[src/rtl/rate_monitor.sv]
// Slew-rate checker for a sampled stream: flags steps larger than step_size, tracks settle
// latency toward a target, peak step magnitude and a saturating violation count.
module rate_monitor #(
  parameter int unsigned DATA_W = 6,
  parameter int unsigned STEP_W = 3,
  parameter int unsigned CNT_W  = 8
) (
  input  logic              clk,
  input  logic              reset,
  input  logic              sample_valid,
  input  logic [DATA_W-1:0] sample,
  input  logic [DATA_W-1:0] target,
  input  logic [STEP_W-1:0] step_size,
  input  logic              clear,
  output logic              violation,
  output logic [CNT_W-1:0]  violation_count,
  output logic              settled,
  output logic              settle_done,
  output logic [CNT_W-1:0]  settle_cycles,
  output logic [DATA_W-1:0] max_delta
);

  typedef enum logic [1:0] {StIdle, StTrack, StSettled} state_e;

  state_e              state_q, state_d;
  logic [DATA_W-1:0]   prev_q, prev_d;
  logic [DATA_W-1:0]   tgt_q, tgt_d;
  logic [CNT_W-1:0]    run_cnt_q, run_cnt_d;
  logic                violation_q, violation_d;
  logic [CNT_W-1:0]    vcount_q, vcount_d;
  logic                settled_q, settled_d;
  logic                settle_done_q, settle_done_d;
  logic [CNT_W-1:0]    settle_cycles_q, settle_cycles_d;
  logic [DATA_W-1:0]   max_delta_q, max_delta_d;

  logic [DATA_W-1:0]   delta;
  logic                step_viol;
  logic [CNT_W-1:0]    run_inc;
  logic [CNT_W-1:0]    vcount_inc;

  // Unsigned inputs, so the magnitude always fits in DATA_W bits without wrap.
  assign delta      = (sample >= prev_q) ? sample - prev_q : prev_q - sample;
  assign step_viol  = {{STEP_W{1'b0}}, delta} > {{DATA_W{1'b0}}, step_size};
  assign run_inc    = (run_cnt_q == '1) ? run_cnt_q : run_cnt_q + CNT_W'(1);
  assign vcount_inc = (vcount_q == '1) ? vcount_q : vcount_q + CNT_W'(1);

  always_ff @(posedge clk or negedge reset) begin
    if (!reset) begin
      state_q         <= StIdle;
      prev_q          <= '0;
      tgt_q           <= '0;
      run_cnt_q       <= '0;
      violation_q     <= 1'b0;
      vcount_q        <= '0;
      settled_q       <= 1'b0;
      settle_done_q   <= 1'b0;
      settle_cycles_q <= '0;
      max_delta_q     <= '0;
    end else begin
      state_q         <= state_d;
      prev_q          <= prev_d;
      tgt_q           <= tgt_d;
      run_cnt_q       <= run_cnt_d;
      violation_q     <= violation_d;
      vcount_q        <= vcount_d;
      settled_q       <= settled_d;
      settle_done_q   <= settle_done_d;
      settle_cycles_q <= settle_cycles_d;
      max_delta_q     <= max_delta_d;
    end
  end

  // Outside IDLE, target always equals tgt_q after a retarget, so the live target decides.
  always_comb begin
    state_d = state_q;
    if (clear) begin
      state_d = StIdle;
    end else if (sample_valid) begin
      unique case (state_q)
        StIdle:    state_d = (sample == target) ? StSettled : StTrack;
        StTrack:   if (sample == target) state_d = StSettled;
        StSettled: if (sample != target) state_d = StTrack;
        default:   state_d = StIdle;
      endcase
    end
  end

  always_comb begin
    prev_d          = prev_q;
    tgt_d           = tgt_q;
    run_cnt_d       = run_cnt_q;
    violation_d     = 1'b0;
    vcount_d        = vcount_q;
    settled_d       = settled_q;
    settle_done_d   = 1'b0;
    settle_cycles_d = settle_cycles_q;
    max_delta_d     = max_delta_q;
    if (clear) begin
      prev_d          = '0;
      tgt_d           = '0;
      run_cnt_d       = '0;
      vcount_d        = '0;
      settled_d       = 1'b0;
      settle_cycles_d = '0;
      max_delta_d     = '0;
    end else if (sample_valid) begin
      prev_d = sample;
      tgt_d  = target;
      if (state_q == StIdle) begin
        run_cnt_d = '0;
        settled_d = (sample == target);
      end else begin
        if (delta > max_delta_q) max_delta_d = delta;
        if (step_viol) begin
          violation_d = 1'b1;
          vcount_d    = vcount_inc;
        end
        if (state_q == StTrack) begin
          run_cnt_d = (target != tgt_q) ? CNT_W'(1) : run_inc;
          if (sample == target) begin
            settle_done_d   = 1'b1;
            settle_cycles_d = run_cnt_d;
            settled_d       = 1'b1;
          end
        end else if (sample != target) begin
          run_cnt_d = CNT_W'(1);
          settled_d = 1'b0;
        end
      end
    end
  end

  assign violation       = violation_q;
  assign violation_count = vcount_q;
  assign settled         = settled_q;
  assign settle_done     = settle_done_q;
  assign settle_cycles   = settle_cycles_q;
  assign max_delta       = max_delta_q;

endmodule

[config.mk]
export PLATFORM = ihp-sg13g2
export DESIGN_NAME = rate_monitor
export DESIGN_NICKNAME = d
export VERILOG_FILES = /design/src/rtl/rate_monitor.sv
export SDC_FILE = /design/constraint.sdc
export NUM_CORES = 1
export LEC_CHECK = 0
export ABC_AREA = 0
export BUFFER_PORTS_ARGS = -buffer_cell sg13g2_buf_2
export CAP_MARGIN = 20
export CORE_ASPECT_RATIO = 1.75
export CORE_UTILIZATION = 46
export CTS_BUF_LIST = sg13g2_buf_4 sg13g2_buf_8 sg13g2_buf_16
export DETAILED_ROUTE_END_ITERATION = 10
export PLACE_DENSITY = 0.69
export SLEW_MARGIN = 20
export SYNTH_ARGS = -nofsm -noshare
export SYNTH_HDL_FRONTEND = slang
export SYNTH_SLANG_ARGS = --single-unit
[constraint.sdc]
create_clock -name clk -period 3.5 [get_ports clk]
set_clock_uncertainty 0.15 [all_clocks]
set_input_delay 0.175 -clock clk [delete_from_list [all_inputs] [get_ports clk]]
set_output_delay 0.175 -clock clk [all_outputs]
set_load 0.01 [all_outputs]
==> results.md, run 1 <==
- Tap Count: 0
- Clock Latency Late Sink: ~0.18 ns
- Global Route Usage Sum: under 10%
- Final-report hold violation count: 0
- Wire length on Metal3: 4330 um
- Seq pwr share: between 60% and 70%
- Post-synthesis cell type count: 34
- Combinational Power Share: 13.7%
- Via Count: between 3000 and 4000
- First-pass DRT Iterations: 5
- PwrDens: around 190 nW/um^2
- XOR/XNOR share of the synthesized area: around 4.6%
- Max Freq: 0.406 GHz
- Main combinational cell family by area after synthesis: simple AND/OR/NAND/NOR gates
- Max-fanout violation count: 0
- Die Width: 123 um
- TritonCTS clock tree: done
- Pin count of the biggest net entering global routing: 9
- GRT Metal4 Usage: less than 1%
- Crit path DAT: between 2 and 2.5 ns
- Reg clk slew, reported paths: 0.03 ns
- Area of the die: approximately 23000 um^2
- Num CTS Buffers: 9
- Dominant cells by area after synthesis: dfrbpq_1 (37%), a21oi_1 (6.6%), nand2_1 (5.4%)
- Crit-path max cell delay: around 0.4 ns
- Post-detailed-route count of antenna-violating nets: 0
- Worst hold path type: input port to flop
- Final period util: a little over two thirds
- Root buffer cell: buf_8
- Synth Register Bits: 47
- Vias in the first global route: around 3200
- Post-synthesis compound-gate area fraction: a little under a fifth
- GRT Residual Overflow: 0
- Req. time, crit path: about 3.4 ns
- # clock sinks: 47
- Ant diodes: 0
- Post-CTS sizing: 0
- RSZ-0062 raised after global routing: false
- Post-DP HPWL: between 10000 and 15000 um
- Starting density of the core: ~47%
- CP top delay family: compound AO/OA/AOI/OAI gates
- Yosys warning count: 1
- Post-route insts no fill: ~500
- Placed Instances: 493
- Avg Inst Size Synth: 13.7 um^2
- Setup CP Type: flop to flop
- Routed length on Metal4: just over 1000 um
- Endpoint type of the worst setup path: flop
- Pleak: around 0.43 uW
- Synth cell count leaders: dfrbpq_1 (47), nand2_1 (47), a21oi_1 (46)
- Peak VDD IR: 1780 uV
- Starting DRC count in detailed routing: between 200 and 300
- Switch share: 19.7%
- Critical-path cell list: nand2b_1 -> o21ai_1 -> a221oi_1 -> nand3_1 -> mux2_1 -> xor2_1 -> a221oi_1 -> a21oi_2 -> nand4_1 -> mux2_1
- DRT Wirelength: approximately 13000 um
- Register Area: 2300 um^2
- CTS Buffer Depth: 2
- RePlAce Congestion: 0.520
- Metal2 GRT Util: about 23%
- Setup TNS: 0 ns
- I/O pin count: 44
- Area occupied by multi-input gates: about 3600 um^2
- Fin crit period: 2.47 ns
- Main flop type after synthesis: dfrbpq_1
- Fraction of the yosys area taken by sequential cells: approximately 37%
- WL/cell: between 20 and 30 um
- # rows: 40
- Area leader, netlist: dfrbpq_1
- DRC viols: 0
- Power share of the clock group: approximately 26%
- WHS: between 0.05 and 0.06 ns
- Slew @ Worst Pin: 0.482 ns
- DIE HEIGHT: between 150 and 200 um
- Reported max-cap violation count: 0
- Global routing's busiest layer: Metal2
- Cells after Synth: around 460
- Metal3 Use GR: 8.89%
- Area grow syn2layout: 7.44%
- Core ar.: roughly 13000 um^2
- Synth Net Count: between 400 and 500
- Power Internal: about 1000 uW
- CP Launch Type: flop
- Post-layout nets: roughly 520
- Wl on Metal2: 7270 um
- CP max stage cell: a221oi_1
- Final setup violation count: 0
- Simple-gate portion of the synthesized area: a little under a third
- Share of layout cells above drive strength 1: between 10% and 20%
- Synth top area share: approximately 37%
- Status: completed
- Post-CTS Repair Setup Buffers: 0
- Synth Cell Area: roughly 6300 um^2
- Initial antenna violation count: 0
- Mux cell area share after synthesis: 1.44%
- Crit path max fanout: 6
- Net Switching: between 200 and 250 uW
- Vias per inst: 6.76
- # fillers: between 800 and 900
- Max_slew headroom: between 80% and 90%
- Final Slew Violations: 0
- Buffers plus inverters on the worst setup path: 0
- Hold Buf Count CTS: 0
- Htree depth: 3
- PortBufs: between 40 and 50
- First-pass GRT wire length: between 20000 and 25000 um
## sequential cells by signal, summed over array words and instances (netlist names)
| name | count |
|---|---|
| settle_done | 1 |
| settled | 1 |
| tgt_q | 6 |
| max_delta | 6 |
| violation | 1 |
| prev_q | 6 |
| settle_cycles | 8 |
| run_cnt_q | 8 |
| violation_count | 8 |
| state_q | 2 |
## cells in the final DEF, fill, tap and decap left out, types with 3 or more instances in the layout
cell type	synthesis	final
nand2_1	47	47
dfrbpq_1	47	47
a21oi_1	46	46
buf_2	6	43
o21ai_1	34	34
nand2b_1	33	33
nor2_1	32	32
buf_1	26	28
nor2b_1	19	19
nand3_1	19	19
xnor2_1	15	15
inv_1	14	15
a21o_1	14	14
nor3_1	13	13
a221oi_1	13	13
and2_1	9	9
nor4_1	9	9
buf_8	3	9
nand4_1	7	7
a22oi_1	6	6
xor2_1	5	5
nor2b_2	5	5
mux2_1	5	5
or2_1	5	5
nand3b_1	5	5
and4_1	4	4
or3_1	4	4
and3_1	4	4
or4_1	3	3
## worst min-delay path, cell delays in order
cell and delay, ns:
buf_2 0.08, nand2_1 0.04, a21oi_1 0.05
## power groups by stage
stage               logic (uW)  clock network (uW)  registers [uW]
floorplan                  125                   0             764
finish                     171                 322             761
global placement           167                   0             768
detailed placement         170                   0             768
CTS                        171                 332             761
global route               191                 350             763
## cell families (layout without fill, tap and decap cells)
kind of cell / count (synthesis) / after routing
and+or+nand+nor: 221 / 221
AOI/OAI and AO/OA: 115 / 115
buffers and inverters: 51 / 95
DFF: 47 / 47
xor gates and xnor gates: 20 / 20
muxes: 5 / 5
## path summary, 6_finish.rpt
check	from	to	slack [ns]	depth (start not counted)
worst max-delay path	prev_q[0]	violation_count[3]	1.03	10
max in group asynchronous	reset	prev_q[4]	2.57	3
worst min-delay path	target[4]	tgt_q[4]	0.05	3
worst max register to register	prev_q[0]	violation_count[3]	1.03	10
worst min register to register	settle_cycles[4]	settle_cycles[4]	0.14	2
min in group asynchronous	reset	run_cnt_q[4]	0.07	1
## metrics by stage
step	instance area [um^2]	worst slack (ns)	total power (uW)	util, %
after detailed placement	6540	0.951	938	49.3
after global placement	6540	1.05	934	49.3
final	6760	1.03	1250	50.9
after global routing	6760	0.721	1300	50.9
after CTS	6760	1.05	1260	50.9
after floorplan	6290	1.46	889	-
## routing by layer
metal   vias to the layer above  part of all wire, %
Metal1                     1719                    -
Metal2                     1537                   57
Metal3                      136                   34
Metal4                        6                  8.2
Metal5                        -                0.079
## cell type report
| cell class | count | share of cell area [%] |
|---|---|---|
| flip-flops and latches | 47 | 34.1 |
| clock inverters | 1 | 0.0805 |
| clock buffers | 9 | 3.14 |
| multi-input cells | 361 | 52.8 |
| inverters | 14 | 1.13 |
| repair buffers | 71 | 8.78 |
(Power assumes the default switching activity.)
==> inputs of run 2 (changes only) <==
ABC_AREA = 1   (was 0)
PLACE_DENSITY = 0.7   (was 0.69)
clock period = 2.58 ns   (was 3.5 ns; I/O delays follow)
==> run 2 against run 1 <==
  * Sequential cell count is the same
  * Routed wire length shrank 24%
  * Clock power is 11% lower
  * Combinational power is 82% higher
  * Sequential power increased by 45%
  * Core utilization is 4.0 points higher
  * Non-clock buffer count is the same
  * Worst setup slack got worse by 0.78 ns
  * Critical path depth increased by 9
  * Power grew 36%
  * Largest cell class unchanged
==> results.md, run 2 <==
- Seq pwr share: 64.8% (+4.1 points)
- Crit path DAT: 2.29 ns (-0.08 ns)
- DRC viols: 0 (unchanged)
- Crit-path max cell delay: 0.36 ns (-0.04 ns)
- R2r endpoint: violation_count[4]
- Power Internal: 1320 uW (+31%)
- Post-layout nets: 473 (-9.6%)
- WL/cell: 21.3 um (-15%)
- Starting DRC count in detailed routing: 178 (-39%)
- Status: completed
- Max_slew headroom: 86.9% (+6.2 points)
- CP max stage cell: dlygate4sd3_1
- Crit path from: sample[3]
- RePlAce Congestion: 0.523 (+0.69%)
- Synth Net Count: 397 (-17%)
- Combinational Power Share: 18.3% (+4.6 points)
- Area of the die: 19900 um^2 (-15%)
- Global Route Usage Sum: 7.07% (-0.55 points)
- Clock Latency Late Sink: 0.23 ns (+0.05 ns)
- Core ar.: 10700 um^2 (-19%)
- Reported max-cap violation count: 0 (unchanged)
- Peak VDD IR: 3160 uV (+78%)
- Via Count: 2634 (-22%)
- Net Switching: 380 uW (+54%)
- Tap Count: 0 (unchanged)
- PwrDens: 289 nW/um^2 (+56%)
- # fillers: 639 (-24%)
- Pleak: 0.325 uW (-24%)
- # clock sinks: 47 (unchanged)
- Yosys warning count: 1 (unchanged)
- Worst Setup Slack, final: 0.256 ns (-0.778 ns)
- Max Freq: about 0.43 GHz
- Worst hold path type: input port to flop
- Pin count of the biggest net entering global routing: 9 (unchanged)
- Initial antenna violation count: 0 (unchanged)
- First-pass DRT Iterations: 4 (-1)
- Most used cell, CP: nand2_2
- TritonCTS clock tree: done
- Final Slew Violations: 0 (unchanged)
- Reg2reg setup slack: 0.39 ns (-0.64 ns)
- Starting density of the core: 47.4% (+0.065 points)
- Buffers plus inverters on the worst setup path: 5 (+5)
- Ant diodes: 0 (unchanged)
- Dominant cells by area after synthesis: dfrbpq_1 (45%), nand2_1 (12%), o21ai_1 (7.1%)
- Power share of the clock group: 16.9% (-8.8 points)
- Placed Instances: 429 (-13%)
- Most frequent cell after synthesis: nand2_1
- Final setup violation count: 0 (unchanged)
- Crit path max fanout: 8 (+2)
- DIE HEIGHT: 174 um (-8.3%)
- Setup CP Type: input port to flop
- Reg clk slew, reported paths: 0.04 ns (about the same)
- Post-DP HPWL: 7750 um (-23%)
- # rows: 36 (-10%)
- Post-CTS sizing: 0 (unchanged)
- Critical-path cell list: dlygate4sd3_1 -> buf_2 -> inv_2 -> nand2_1 -> a21oi_1 -> nand3_1 -> nand2_2 -> nand2_2 -> o21ai_1 -> nand3_1 -> nand2_2 -> inv_1 -> nor3_2 -> nand3_1 -> nand2_2 -> buf_1 -> nor2_1 -> nor2_2 -> nor2_1
- DRT Wirelength: 9630 um (-24%)
- CP top delay family: simple AND/OR/NAND/NOR gates
- Critical path depth: 19 (+9)
- Root buffer cell: buf_4
- CTS Buffer Depth: 2 (unchanged)
- RSZ-0062 raised after global routing: false
- Post-detailed-route count of antenna-violating nets: 0 (unchanged)
- Main flop type after synthesis: dfrbpq_1
- Vias in the first global route: 2561 (-19%)
- GRT Residual Overflow: 0 (unchanged)
- Area grow syn2layout: 15.6%
- Final period util: 90.1%
- Htree depth: 3 (unchanged)
- Fin crit period: 2.32 ns
- Post-route insts no fill: 453 (-9.9%)
- Synth Cell Area: 5080 um^2 (-19%)
- Num CTS Buffers: 9 (unchanged)
- Post-synthesis cell type count: 28 (-18%)
- Final-report hold violation count: 0 (unchanged)
- Worst slack, placed: 0.397 ns (-0.554 ns)
- Fraction of the yosys area taken by sequential cells: 45.3% (+8.7 points)
- Synth Register Bits: 47 (unchanged)
- Synth top area share: 45.3% (+8.7 points)
- PortBufs: 43 (unchanged)
- Max-fanout violation count: 0 (unchanged)
- Reg2Reg Depth: 17 (+7)
- CP endpoint: violation_count[4]
- First-pass GRT wire length: 15900 um (-21%)
- Reg2reg start: prev_q[3]
- Most frequent cells in the layout: nand2_1 (82), dfrbpq_1 (47), inv_1 (45)
- Avg Inst Size Synth: 13.4 um^2 (-1.9%)
- Synth cell count leaders: nand2_1 (82), dfrbpq_1 (47), inv_1 (44)
- I/O pin count: 44 (unchanged)
- Area leader, netlist: dfrbpq_1
- Req. time, crit path: 2.54 ns (-0.87 ns)
- Most common cell after layout, fill and taps aside: nand2_1
- Vias per inst: 5.81 (-14%)
- Finished Core Util: 54.9% (+4.0 points)
- Die Width: 114 um (-7.3%)
- Cells after Synth: 378 (-18%)
- Slew @ Worst Pin: 0.327 ns (-0.155 ns)
- Endpoint type of the worst setup path: flop
- Share of layout cells above drive strength 1: 17.4% (+5.1 points)
- CP Launch Type: input port
- Setup TNS: 0 ns (unchanged)
- Switch share: 22.3% (+2.6 points)
==> run 2: changes by cell type after synthesis, moves of 11 or more <==
cell,before,now
nand2_1,47,82
a21oi_1,46,13
nor2b_1,19,2
buf_1,26,4
nand2b_1,33,12
a221oi_1,13,2
nand2_2,1,15
inv_1,14,44
==> run 2: power by group through the flow <==
stage / combinational (uW) / clock (uW) / sequential, uW
CTS: 313 / 298 / 1100
global placement: 296 / 0 / 1110
finish: 311 / 288 / 1100
floorplan: 199 / 0 / 1120
detailed placement: 299 / 0 / 1120
global route: 351 / 324 / 1110
==> run 2: final cells by class <==
| type | count | area [um^2] | share of cell area (%) |
|---|---|---|---|
| Multi-Input combinational cell | 275 | 2430 | 41.4 |
| Sequential cell | 47 | 2300 | 39.2 |
| Timing Repair Buffer | 71 | 720 | 12.3 |
| Inverter | 50 | 283 | 4.82 |
| Clock buffer | 9 | 131 | 2.22 |
| Clock inverter | 1 | 5.44 | 0.0926 |
==> run 2: metrics by stage <==
| step | hold slack, ns | total power (uW) | cell area (um^2) |
|---|---|---|---|
| after floorplan | 0.0760 | 1310 | 5080 |
| after global placement | 0.129 | 1410 | 5510 |
| after detailed placement | 0.132 | 1410 | 5510 |
| after CTS | 0.0157 | 1710 | 5880 |
| after global routing | 0.0305 | 1780 | 5880 |
| final | 0.0312 | 1700 | 5880 |
==> run 2: kinds of logic after synthesis <==
kind of cell / Yosys count / synth area share, %
AOI/OAI and AO/OA: 68 / 13.0
xor gates and xnor gates: 10 / 2.86
buffers and inverters: 56 / 6.78
DFF: 47 / 45.3
muxes: 1 / 0.357
and+or+nand+nor: 196 / 31.7
==> run 2: how the worst min path moves through the flow <==
stage / from / to / slack [ns] / depth (start not counted)
finish: sample_valid / violation / 0.03 / 4
CTS: sample_valid / violation / 0.02 / 4
global placement: run_cnt_q[5] / run_cnt_q[5] / 0.13 / 2
floorplan: reset / max_delta[0] / 0.08 / 0
detailed placement: settle_cycles[1] / settle_cycles[1] / 0.13 / 2
global route: sample_valid / violation / 0.03 / 4
==> run 2: worst reg2reg max path, stage delays in order (launching register included) <==
cell and delay [ns]:
dfrbpq_1 0.22, xor2_1 0.19, nor2_2 0.10, nand2_2 0.04, nand3_1 0.09, nand2_2 0.05, nand2_2 0.12, o21ai_1 0.16
nand3_1 0.12, nand2_2 0.08, inv_1 0.05, nor3_2 0.07, nand3_1 0.22, nand2_2 0.09, buf_1 0.17, nor2_1 0.08
nor2_2 0.05, nor2_1 0.04
==> run 2: per-layer routing <==
metal | up-vias | share of wire (%) | global-route usage (%) | routed length (um)
Metal3 | 69 | 35 | 9.27 | 3380
Metal2 | 1153 | 59 | 19.9 | 5720
Metal1 | 1412 | - | - | -
Metal4 | 0 | 5.5 | 0.0226 | 527
Metal5 | - | 0 | 0 | 0
==> run 2: what timing repair did <==
action,4_1_cts,5_1_grt
endpoints found under the hold margin,19,0
hold buffers,14,0
setup buffers,0,0
